**config.mk**
```make
export PLATFORM = ihp-sg13g2
export DESIGN_NAME = fetch
export DESIGN_NICKNAME = d
export VERILOG_FILES = /design/src/rtl/fetch_pkg.sv /design/src/rtl/fetch.sv
export SDC_FILE = /design/constraint.sdc
export NUM_CORES = 1
export LEC_CHECK = 0
export ABC_AREA = 1
export BUFFER_PORTS_ARGS = -buffer_cell sg13g2_buf_2
export CORE_ASPECT_RATIO = 0.8
export CORE_UTILIZATION = 40
export DETAILED_ROUTE_END_ITERATION = 10
export PLACE_DENSITY = 0.64
export SLEW_MARGIN = 10
export SYNTH_ARGS = -nofsm -noshare
export SYNTH_HDL_FRONTEND = slang
export SYNTH_SLANG_ARGS = --single-unit
```
**constraint.sdc**
```tcl
create_clock -name clk_i -period 5.8 [get_ports clk_i]
set_clock_uncertainty 0.05 [all_clocks]
set_input_delay 1.74 -clock clk_i [delete_from_list [all_inputs] [get_ports clk_i]]
set_output_delay 1.74 -clock clk_i [all_outputs]
set_load 0.02 [all_outputs]
```
**src/rtl/fetch_pkg.sv**
```systemverilog
`default_nettype none
// ============================================================================
// fetch_pkg : state encodings, NOP constant and slot type for the fetch unit
// Revision  : 1.0
// ============================================================================
package fetch_pkg;

  typedef enum logic [1:0] {
    ST_IDLE  = 2'd0,
    ST_REQ   = 2'd1,
    ST_DRAIN = 2'd2,
    ST_KILL  = 2'd3
  } fetch_state_e;

  localparam logic [31:0] NOP_INSN = 32'h00000013;

  typedef struct packed {
    logic [31:0] insn;
    logic [31:0] pc;
    logic        access_fault;
    logic        addr_misaligned;
  } fetch_slot_t;

  function automatic fetch_slot_t make_slot(input logic [31:0] insn, input logic [31:0] pc,
                                            input logic af, input logic mf);
    fetch_slot_t s;
    s.insn            = insn;
    s.pc              = pc;
    s.access_fault    = af;
    s.addr_misaligned = mf;
    return s;
  endfunction

endpackage
`default_nettype wire

```
**src/rtl/fetch.sv**
```systemverilog
`default_nettype none
// ============================================================================
// fetch : single-outstanding Wishbone instruction fetch with one-entry buffer
// Revision : 1.0
// ============================================================================
module fetch #(
  parameter logic [31:0] RESET_ADDR = 32'h80000000
) (
  input  logic        clk_i,
  input  logic        rst_i,
  output logic [31:0] iwbm_addr_o,
  output logic        iwbm_cyc_o,
  output logic        iwbm_stb_o,
  input  logic [31:0] iwbm_dat_i,
  input  logic        iwbm_ack_i,
  input  logic        iwbm_err_i,
  input  logic        branch_taken_i,
  input  logic [31:0] branch_target_i,
  output logic [31:0] instruction_o,
  output logic [31:0] pc_o,
  output logic        valid_o,
  input  logic        ready_i,
  output logic        e_inst_access_fault_o,
  output logic        e_inst_addr_misaligned_o
);
  import fetch_pkg::*;

  fetch_state_e state_q, state_d;
  logic [31:0]  pc_q, pc_d;
  logic [31:0]  addr_q, addr_d;
  fetch_slot_t  slot_q, slot_d;
  logic         pc_misaligned;
  logic         bus_done;
  logic         bus_busy;

  // A misaligned pc reaching REQ never starts a bus cycle; it faults instead.
  assign pc_misaligned = (pc_q[1:0] != 2'b00);
  assign iwbm_cyc_o    = ((state_q == ST_REQ) && !pc_misaligned) || (state_q == ST_KILL);
  assign iwbm_stb_o    = iwbm_cyc_o;
  assign iwbm_addr_o   = {addr_q[31:2], 2'b00};
  assign bus_done      = iwbm_cyc_o && (iwbm_ack_i || iwbm_err_i);
  assign bus_busy      = iwbm_cyc_o && !bus_done;

  assign valid_o                  = (state_q == ST_DRAIN);
  assign instruction_o            = slot_q.insn;
  assign pc_o                     = slot_q.pc;
  assign e_inst_access_fault_o    = slot_q.access_fault;
  assign e_inst_addr_misaligned_o = slot_q.addr_misaligned;

  always_comb begin
    state_d = state_q;
    pc_d    = pc_q;
    addr_d  = addr_q;
    slot_d  = slot_q;
    if (branch_taken_i) begin
      pc_d = branch_target_i;
      // An open bus cycle must still finish; its response is dropped in KILL.
      if (bus_busy) begin
        state_d = ST_KILL;
      end else if (branch_target_i[1:0] != 2'b00) begin
        slot_d  = make_slot(NOP_INSN, branch_target_i, 1'b0, 1'b1);
        state_d = ST_DRAIN;
      end else begin
        addr_d  = branch_target_i;
        state_d = ST_REQ;
      end
    end else begin
      case (state_q)
        ST_IDLE: begin
          addr_d  = pc_q;
          state_d = ST_REQ;
        end
        ST_REQ: begin
          if (pc_misaligned) begin
            slot_d  = make_slot(NOP_INSN, pc_q, 1'b0, 1'b1);
            state_d = ST_DRAIN;
          end else if (iwbm_ack_i) begin
            slot_d  = make_slot(iwbm_dat_i, pc_q, 1'b0, 1'b0);
            pc_d    = pc_q + 32'd4;
            state_d = ST_DRAIN;
          end else if (iwbm_err_i) begin
            slot_d  = make_slot(NOP_INSN, pc_q, 1'b1, 1'b0);
            state_d = ST_DRAIN;
          end
        end
        ST_DRAIN: begin
          if (ready_i) begin
            addr_d  = pc_q;
            state_d = ST_REQ;
          end
        end
        ST_KILL: begin
          if (bus_done) begin
            addr_d  = pc_q;
            state_d = ST_REQ;
          end
        end
        default: state_d = ST_IDLE;
      endcase
    end
  end

  always_ff @(posedge clk_i or posedge rst_i) begin
    if (rst_i) begin
      state_q <= ST_IDLE;
      pc_q    <= RESET_ADDR;
      addr_q  <= RESET_ADDR;
      slot_q  <= '0;
    end else begin
      state_q <= state_d;
      pc_q    <= pc_d;
      addr_q  <= addr_d;
      slot_q  <= slot_d;
    end
  end

endmodule
`default_nettype wire

```
==> summary.md, run 1 <==
| Metric | Value |
|---|---|
| CP peak stage delay | `0.23 ns` |
| Power Internal | `2.395 mW` |
| Vias | `5246` |
| Initial antenna violation count | `0` |
| Syn Std Cell Area | `0.01094 mm2` |
| CP Capture Type | `register` |
| Drt first pass iters | `4` |
| Worst path bufs/invs | `5` |
| Metal4 wire length | `591 um` |
| Fin nets | `964` |
| RSZ-0062 raised after global routing | `no` |
| Initial Utilization | `0.4134` |
| Post-synthesis mux area share | `0.07643` |
| Power Density | `213.3 mW/mm2` |
| Net switching power | `0.6292 mW` |
| Max-fanout violation count | `1` |
| Critical-path cell list | `buf_2, buf_1, inv_1, nand2_1, nand3_1, nor2b_1, nand2_1, buf_1, buf_1, mux2_1` |
| WP data arrival | `3.20 ns` |
| Combinational group share of total power | `0.136` |
| Period minus WS final | `3.000 ns` |
| CTS HTree Levels | `5` |
| GRT Util Overall | `0.08246` |
| Cts bufs inserted | `49` |
| Core area | `0.02648 mm2` |
| Clock sink count | `130` |
| Largest family of logic cells by synthesized area | `simple AND/OR/NAND/NOR gates` |
| XOR/XNOR share of the synthesized area | `0` |
| Routability Congestion | `0.5198` |
| CP Depth | `10` |
| Dpl cell area | `0.01266 mm2` |
| CP required | `6.00 ns` |
| Top cells by area, synth | `dfrbpq_1 (58%), o21ai_1 (8.3%), mux2_1 (7.5%), nand2_1 (6.5%), nand3_1 (4.9%)` |
| Crit path max-delay family | `buffers and inverters` |
| CTS Buffer Depth | `3` |
| Slew Viols, Final | `0` |
| Critical path's slowest cell | `nand2_1` |
| Hold path cells | `2` |
| Post-route cell area | `0.01418 mm2` |
| # diodes | `0` |
| Compound-cell area share of the yosys netlist | `0.1066` |
| Most frequent cell after synthesis | `dfrbpq_1` |
| Top_reg_cell synth | `dfrbpq_1` |
| DRT Metal2 WL | `13140 um` |
| Vias in the first global route | `5409` |
| Cell mode on critical path | `buf_1` |
| Global-route wire length before repair | `37920 um` |
| Mapped Cells | `646` |
| IO Pins | `171` |
| WL Metal3 | `11390 um` |
| Hold buffer count at cts | `0` |
| Total of max-cap violations | `0` |
| Kind of critical path | `in -> reg` |
| Yosys reg bits | `130` |
| Switch share | `0.2080` |
| Clock transition at the registers of the reported paths | `0.02 ns` |
| Die H | `183.0 um` |
| Setup bufs post-CTS | `0` |
| Clk Latency, worst-skew pair | `0.37 ns` |
| Root buffer cell | `buf_8` |
| Worst-Margin Slew | `0.3670 ns` |
| R2R cell count | `12` |
| Die area | `0.04024 mm2` |
| Top post-synthesis cells by count | `dfrbpq_1 (130), o21ai_1 (100), nand2_1 (98)` |
| Routed WL | `25120 um` |
| DR WL/cell | `28.10 um` |
| Flop pwr share | `0.484` |
| CP Max Fanout | `8` |
| Syn_area_per_cell | `16.94 um2` |
| Fillers | `1469` |
| Status | `finished, violations left` |
| Synth Warn # | `1` |
| Max Freq | `333.4 MHz` |
| DR iter-0 viols | `246` |
| Synth area leader | `dfrbpq_1` |
| Fraction of layout cells with a size suffix above 1 | `0.2506` |
| Final setup viols | `0` |
| Pin count of the biggest net entering global routing | `17` |
| Die width | `219.9 um` |
| CTS resizes | `0` |
| Relative slew slack | `0.8536` |
| Startpoint types | `primary input` |
| Total gr overflow | `0` |
| Via/cell ratio | `5.868` |
| Total power | `3.025 mW` |
| Cell Rows | `38` |
| TAP cells | `0` |
| Top Layer Used | `Metal4` |
| # DRC | `0` |
| TritonCTS clock tree | `done` |
| Unique masters post-synth | `25` |
| Final ANT Viol Nets | `0` |
| Power share of the clock group | `0.380` |
| Worst vdd ir | `0.008042 V` |
| Seq/Total Area, Yosys | `0.5819` |
| Area delta synth->final | `29.54%` |
| Fin. Hold Viols | `0` |
| Simple-gate share of the synthesized area | `0.1653` |
| Setup_tns | `0 ns` |
| Lkg Pwr | `870.6 nW` |
| Violated checks | `max-fanout violations` |
| DP Wirelength | `19790 um` |
| Port bufs | `168` |
| Yosys top cell area share | `0.5819` |
| Worst Hold Class | `reg -> reg` |
| Share of the clock period used by the worst path | `0.5172` |
==> state kept, by name (all words and copies together) (netlist names) <==
name / count
state_q: 2
e_inst_access_fault_o: 1
pc_o: 32
e_inst_addr_misaligned_o: 1
instruction_o: 32
pc_q: 32
addr_q: 30
==> through the flow <==
stage | utilization | setup WS (ns) | hold slack, ns | cells
6_report | 0.5355 | 2.800 | 0.2357 | 894
5_1_grt | 0.5355 | 2.661 | 0.2479 | 894
3_3_place_gp | 0.4783 | 2.492 | 0.2282 | 843
3_5_place_dp | 0.4783 | 2.415 | 0.2306 | 843
4_1_cts | 0.5355 | 2.797 | 0.2401 | 894
2_1_floorplan | - | 1.580 | 0.2110 | 647
==> worst reg2reg max path: stages, from the launching register on <==
cell      delay, ns
dfrbpq_1       0.20
nand3_1        0.19
inv_4          0.07
nand4_1        0.23
nor3_2         0.19
nand4_1        0.23
nor3_2         0.17
nand4_1        0.36
nor2_2         0.17
nand3_1        0.12
nand2_1        0.06
nor2_1         0.05
nor2_2         0.04
==> power by group through the flow <==
stage / Clock [mW] / Sequential [mW] / Combinational [mW]
detailed placement: 0 / 1.47 / 0.418
global route: 1.20 / 1.48 / 0.451
floorplan: 0 / 1.54 / 0.175
finish: 1.15 / 1.47 / 0.411
global placement: 0 / 1.47 / 0.408
CTS: 1.16 / 1.47 / 0.419
==> routing by layer <==
| metal | vias up | GRT usage |
|---|---|---|
| Metal4 | 0 | 0.0007668 |
| Metal1 | 2727 | - |
| Metal2 | 2412 | 0.1979 |
| Metal5 | - | 0 |
| Metal3 | 107 | 0.1372 |
==> layout make-up <==
class                           instances  area [um2]  share of cell area
Sequential cell                       130        6369              0.4492
Clock inverter                          2       10.89           0.0007679
Inverter                               87       479.0             0.03379
Timing Repair Buffer                  232        1989              0.1403
Tie cell                                2       14.52            0.001024
Clock buffer                           49        1504              0.1061
Multi-Input combinational cell        392        3812              0.2689
==> cell usage in the layout (no fill, tap or decap), types with 2 or more instances in the layout <==
master,count
nor3_2,3
nor2b_1,7
buf_8,33
a22oi_1,5
nand3b_1,2
nor2_1,35
nand4_1,5
a21o_1,2
nand2_1,98
inv_1,88
buf_1,64
nor2_2,2
a21oi_1,15
dfrbpq_1,130
nand3_1,59
buf_16,16
nand2b_1,6
o21ai_1,100
nor3_1,3
a221oi_1,3
buf_2,168
tielo,2
mux2_1,45
==> cell families (layout without fill, tap and decap cells) <==
family,after synthesis,count (layout)
compound gates,125,125
buf+inv,123,370
flops,130,130
mux,46,46
other cells,1,2
simple gates,221,221
==> final timing paths <==
check | start | endpoint | slack, ns
min | addr_q[11] | addr_q[11] | 0.24
min in group asynchronous | rst_i | instruction_o[2] | 1.62
max reg2reg | pc_q[2] | pc_q[30] | 3.55
max in group asynchronous | rst_i | addr_q[4] | 3.08
max | branch_taken_i | addr_q[17] | 2.80
min reg2reg | addr_q[11] | addr_q[11] | 0.24
No activity file was read; power rests on OpenSTA's default activity.
==> run 2: changes to the inputs <==
ABC_AREA = 0   (was 1)
PLACE_DENSITY = 0.66   (was 0.64)
clock period = 2.42 ns   (was 5.8 ns; I/O delays follow)
==> summary.md, run 2 <==
| Metric | Value |
|---|---|
| Worst-Margin Slew | `0.3329 ns` |
| Startpoint types | `register` |
| DR WL/cell | `29.70 um` |
| Net switching power | `1.590 mW` |
| Flop2flop setup slack | `0.72 ns` |
| Top post-synthesis cells by count | `dfrbpq_1 (130), mux2_1 (96), o21ai_1 (64)` |
| Via/cell ratio | `5.972` |
| Drt first pass iters | `5` |
| Syn_area_per_cell | `20.45 um2` |
| Flop pwr share | `0.478` |
| # diodes | `0` |
| Total power | `7.618 mW` |
| Initial antenna violation count | `0` |
| Seq/Total Area, Yosys | `0.5747` |
| CTS resizes | `0` |
| Hold buffer count at cts | `0` |
| Lkg Pwr | `934.5 nW` |
| Global-route wire length before repair | `35540 um` |
| Cell Rows | `39` |
| Initial Utilization | `0.4047` |
| Clock sink count | `130` |
| WP data arrival | `1.11 ns` |
| Share of the clock period used by the worst path | `0.7796` |
| Fillers | `1515` |
| Power Internal | `6.026 mW` |
| Most frequent cell after synthesis | `dfrbpq_1` |
| Final WS setup | `0.5333 ns` |
| RSZ-0062 raised after global routing | `no` |
| CP Max Fanout | `4` |
| Routability Congestion | `0.5169` |
| Max Freq | `530.0 MHz` |
| Commonest non-fill, non-tap cell in the layout | `buf_2` |
| Power Density | `537.2 mW/mm2` |
| Final ANT Viol Nets | `0` |
| Yosys reg bits | `130` |
| DR iter-0 viols | `204` |
| Worst Hold Class | `reg -> reg` |
| Hold Startpoint | `e_inst_access_fault_o` |
| Hold path cells | `2` |
| Post-synthesis mux area share | `0.1572` |
| Critical path's slowest cell | `dfrbpq_1` |
| Setup_tns | `0 ns` |
| CTS Buffer Depth | `3` |
| Compound-cell area share of the yosys netlist | `0.06058` |
| Unique masters post-synth | `28` |
| Mapped Cells | `542` |
| Setup bufs post-CTS | `0` |
| Top_reg_cell synth | `dfrbpq_1` |
| Top cells by area, synth | `dfrbpq_1 (57%), mux2_1 (16%), o21ai_1 (5.2%), xnor2_1 (3.0%), and2_1 (2.7%)` |
| DP Wirelength | `18400 um` |
| Syn Std Cell Area | `0.01108 mm2` |
| Combinational group share of total power | `0.162` |
| Synth Warn # | `1` |
| Total of max-cap violations | `0` |
| R2r endpoint | `pc_o[27]` |
| Vias | `4694` |
| Max-fanout violation count | `1` |
| Die H | `183.9 um` |
| Slew Viols, Final | `0` |
| Final setup viols | `0` |
| Critical-path cell list | `nor2_1, o21ai_1, inv_1, buf_2` |
| Root buffer cell | `buf_8` |
| Relative slew slack | `0.8672` |
| Hold endpoint | `e_inst_access_fault_o` |
| Clock transition at the registers of the reported paths | `0.02 ns` |
| TritonCTS clock tree | `done` |
| CP required | `1.64 ns` |
| Setup WS pre-CTS | `0.2534 ns` |
| Status | `finished, violations left` |
| Core area | `0.02738 mm2` |
| Largest family of logic cells by synthesized area | `multiplexers` |
| Violated checks | `max-fanout violations` |
| Switch share | `0.2088` |
| XOR/XNOR share of the synthesized area | `0.03012` |
| Pin count of the biggest net entering global routing | `17` |
| Kind of critical path | `reg -> out` |
| TAP cells | `0` |
| Synth area leader | `dfrbpq_1` |
| Fin nets | `856` |
| Port bufs | `168` |
| Worst vdd ir | `0.007999 V` |
| GRT Util Overall | `0.07659` |
| IO Pins | `171` |
| Fin. Hold Viols | `0` |
| Routed WL | `23340 um` |
| CP Capture Type | `output pin` |
| R2R cell count | `7` |
| CTS HTree Levels | `5` |
| Clk Latency, worst-skew pair | `0.36 ns` |
| Period minus WS final | `1.887 ns` |
| Area delta synth->final | `27.96%` |
| Power share of the clock group | `0.360` |
| Die width | `221.1 um` |
| Yosys top cell area share | `0.5747` |
| Most frequent cells in the layout | `buf_2 (173), dfrbpq_1 (130), mux2_1 (96)` |
| Cts bufs inserted | `49` |
| CP peak stage delay | `0.24 ns` |
| Fraction of layout cells with a size suffix above 1 | `0.2888` |
| Simple-gate share of the synthesized area | `0.1243` |
| Vias in the first global route | `5027` |
| # DRC | `0` |
| RR Startpoint | `pc_q[1]` |
| Die area | `0.04065 mm2` |
| Total gr overflow | `0` |
[run 2: metal layers]
metal | routed length [um] | GRT usage | vias up | share of wire
Metal1 | - | - | 2445 | -
Metal2 | 12500 | 0.1882 | 2169 | 0.54
Metal3 | 10330 | 0.1239 | 78 | 0.44
Metal4 | 508 | 0.0005414 | 2 | 0.022
Metal5 | 5 | 0 | - | 0.00021
[run 2: how the worst max path moves through the flow]
stage,startpoint,to,slack [ns],cells past startpoint
detailed placement,branch_taken_i,pc_o[27],0.25,8
floorplan,rst_i,addr_q[10],0.30,1
finish,pc_q[1],iwbm_cyc_o,0.53,4
global placement,iwbm_ack_i,pc_q[12],0.33,7
global route,pc_q[0],iwbm_cyc_o,0.48,4
CTS,pc_q[0],iwbm_cyc_o,0.53,4
[run 2: final cells by class]
type | count | area [um2] | area share
multi-input combinational | 342 | 4124 | 0.2908
clock buffer | 49 | 1504 | 0.1061
inverter | 32 | 176.0 | 0.01241
timing repair buffer | 229 | 1983 | 0.1398
clock inverter | 2 | 10.89 | 0.0007677
tie | 2 | 14.52 | 0.001024
sequential | 130 | 6369 | 0.4491
[run 2: cells by family (layout without fill, tap and decap cells)]
kind of cell	after synthesis	count (layout)
AOI/OAI and AO/OA	72	72
buffers and inverters	69	312
xor gates and xnor gates	23	23
and+or+nand+nor	151	151
DFF	130	130
other	1	2
muxes	96	96
[run 2: worst max-delay path, delay by kind of cell (launching register included)]
family / cells / cell delay [ns]
DFF: 1 / 0.24
buffers and inverters: 2 / 0.23
AOI/OAI and AO/OA: 1 / 0.19
and+or+nand+nor: 1 / 0.09
[run 2: power by group through the flow]
| stage | registers [mW] | logic (mW) | clock network (mW) |
|---|---|---|---|
| final | 3.64 | 1.23 | 2.74 |
| after global routing | 3.68 | 1.33 | 2.89 |
| after CTS | 3.65 | 1.25 | 2.77 |
| after detailed placement | 3.67 | 1.25 | 0 |
| after global placement | 3.65 | 1.23 | 0 |
| after floorplan | 3.84 | 0.589 | 0 |
[run 2: metrics by stage]
| step | area, um2 | hold slack, ns | utilization | std cells |
|---|---|---|---|---|
| floorplan | 11090 | 0.2491 | - | 543 |
| global route | 14180 | 0.2727 | 0.5179 | 786 |
| detailed placement | 12670 | 0.2402 | 0.4625 | 735 |
| global placement | 12670 | 0.2418 | 0.4625 | 735 |
| CTS | 14180 | 0.2449 | 0.5179 | 786 |
| finish | 14180 | 0.2518 | 0.5179 | 786 |
==> run 3: changes to the inputs <==
clock period = 1.6 ns   (was 2.42 ns; I/O delays follow)
==> summary.md, run 3 (synthesized netlist as in run 2, its figures left out) <==
| Metric | Value |
|---|---|
| Area delta synth->final | `33.64%` |
| Clock transition at the registers of the reported paths | `0.02 ns` |
| CP required | `1.07 ns` |
| Critical-path cell list | `nor2_2, o21ai_1, inv_1, buf_2` |
| Status | `finished, violations left` |
| CTS HTree Levels | `5` |
| CP Max Fanout | `4` |
| Fin. Hold Viols | `0` |
| Startpoint types | `register` |
| CP peak stage delay | `0.23 ns` |
| CTS Buffer Depth | `3` |
| DR WL/cell | `28.90 um` |
| Period minus WS final | `1.544 ns` |
| # DRC | `0` |
| TritonCTS clock tree | `done` |
| Fin nets | `901` |
| Cell Rows | `39` |
| Power Density | `787.1 mW/mm2` |
| Final setup viols | `0` |
| Hold_ws | `0.2401 ns` |
| Total gr overflow | `0` |
| Max Freq | `647.6 MHz` |
| Total of max-cap violations | `0` |
| Post-route cell area | `0.01481 mm2` |
| Cell Count Post-Placement | `773` |
| Worst Hold Class | `reg -> reg` |
| IO Pins | `171` |
| GRT Util Overall | `0.07841` |
| Initial antenna violation count | `0` |
| Max-fanout violation count | `1` |
| Slew Viols, Final | `0` |
| RSZ-0062 raised after global routing | `yes` |
| Global-route wire length before repair | `36690 um` |
| Die H | `183.9 um` |
| Non-filler cells, final | `831` |
| Port bufs | `168` |
| Vias in the first global route | `5248` |
| DR iter-0 viols | `302` |
| Clock sink count | `130` |
| Most frequent cells in the layout | `buf_2 (178), dfrbpq_1 (126), mux2_1 (96)` |
| Crit path max-delay family | `flip-flops` |
| Commonest non-fill, non-tap cell in the layout | `buf_2` |
| Crit. Startpoint | `pc_q[1]` |
| DP Wirelength | `18850 um` |
| Cts bufs inserted | `49` |
| Hold Startpoint | `e_inst_access_fault_o` |
| Routability Congestion | `0.5067` |
| Worst path bufs/invs | `2` |
| Die area | `0.04065 mm2` |
| Final ANT Viol Nets | `0` |
| Routed WL | `24020 um` |
| Hold buffer count at cts | `0` |
| Worst-Margin Slew | `0.2485 ns` |
| Root buffer cell | `buf_8` |
| Die width | `221.1 um` |
| CP Capture Type | `output pin` |
| Setup_tns | `0 ns` |
| RR Startpoint | `state_q[1]` |
| Final WS setup | `0.05586 ns` |
| Core area | `0.02738 mm2` |
| Lkg Pwr | `906.0 nW` |
| Pin count of the biggest net entering global routing | `17` |
| Violated checks | `max-fanout violations` |
| WP data arrival | `1.01 ns` |
| Dpl cell area | `0.01321 mm2` |
| Clk Latency, worst-skew pair | `0.36 ns` |
| Worst vdd ir | `0.009329 V` |
| TAP cells | `0` |
| Drt first pass iters | `4` |
| Kind of critical path | `reg -> out` |
| Fraction of layout cells with a size suffix above 1 | `0.3105` |
| Critical path's slowest cell | `dfrbpq_1` |
| Via/cell ratio | `5.799` |
| Relative slew slack | `0.9009` |
| # diodes | `0` |
| Share of the clock period used by the worst path | `0.9651` |
| Vias | `4819` |
| Initial Utilization | `0.4047` |
| Setup WS pre-CTS | `-0.4799 ns` |
-- run 3: worst register-to-register path, stage delays in order (launching register included) --
cell and delay [ns]:
dfrbpq_2 0.20, nand2b_1 0.13, buf_1 0.09, buf_1 0.08, o21ai_1 0.09, o21ai_1 0.08
nor2_1 0.14, buf_8 0.13, buf_4 0.09, buf_2 0.14, mux2_1 0.20
-- run 3: through the flow --
stage / power (mW) / util
3_3_place_gp: 7.491 / 0.4812
2_1_floorplan: 6.696 / -
4_1_cts: 11.73 / 0.5392
5_1_grt: 12.09 / 0.5408
6_report: 11.66 / 0.5408
3_5_place_dp: 7.542 / 0.4822
-- run 3: area by class of cell --
class / instances / area [um2]
fill: 1463 / 12570
sequential: 130 / 6376
multi-input combinational: 342 / 4131
timing repair buffer: 274 / 2595
clock buffer: 49 / 1504
inverter: 32 / 179.6
tie: 2 / 14.52
clock inverter: 2 / 10.89
-- run 3: power by group --
group	internal (mW)	switching (mW)	total (mW)
Combinational	1.01	0.992	2.00
Clock	2.96	1.18	4.15
Sequential	5.27	0.249	5.51
-- run 3: routing by layer --
metal	wire length, um	vias up	part of all wire	GRT usage
Metal5	0	-	0	0
Metal3	10750	69	0.45	0.1288
Metal1	-	2534	-	-
Metal4	396	0	0.016	0.0002165
Metal2	12880	2216	0.54	0.1906
-- run 3: worst paths after layout --
kind | endpoint | slack [ns] | cells after the start
worst max-delay path | iwbm_cyc_o | 0.06 | 4
worst min-delay path | e_inst_access_fault_o | 0.24 | 2
worst max register to register | instruction_o[20] | 0.07 | 10
worst min register to register | e_inst_access_fault_o | 0.24 | 2
max in group asynchronous | e_inst_access_fault_o | 0.70 | 4
min in group asynchronous | pc_q[19] | 0.41 | 3
-- run 3: what timing repair did --
item / CTS / global route
resized for setup: 8 / 4
pin swaps: 2 / 4
setup buffers: 2 / 5
endpoints found under the setup margin: 14 / 13
hold endpoints to repair: 0 / 0
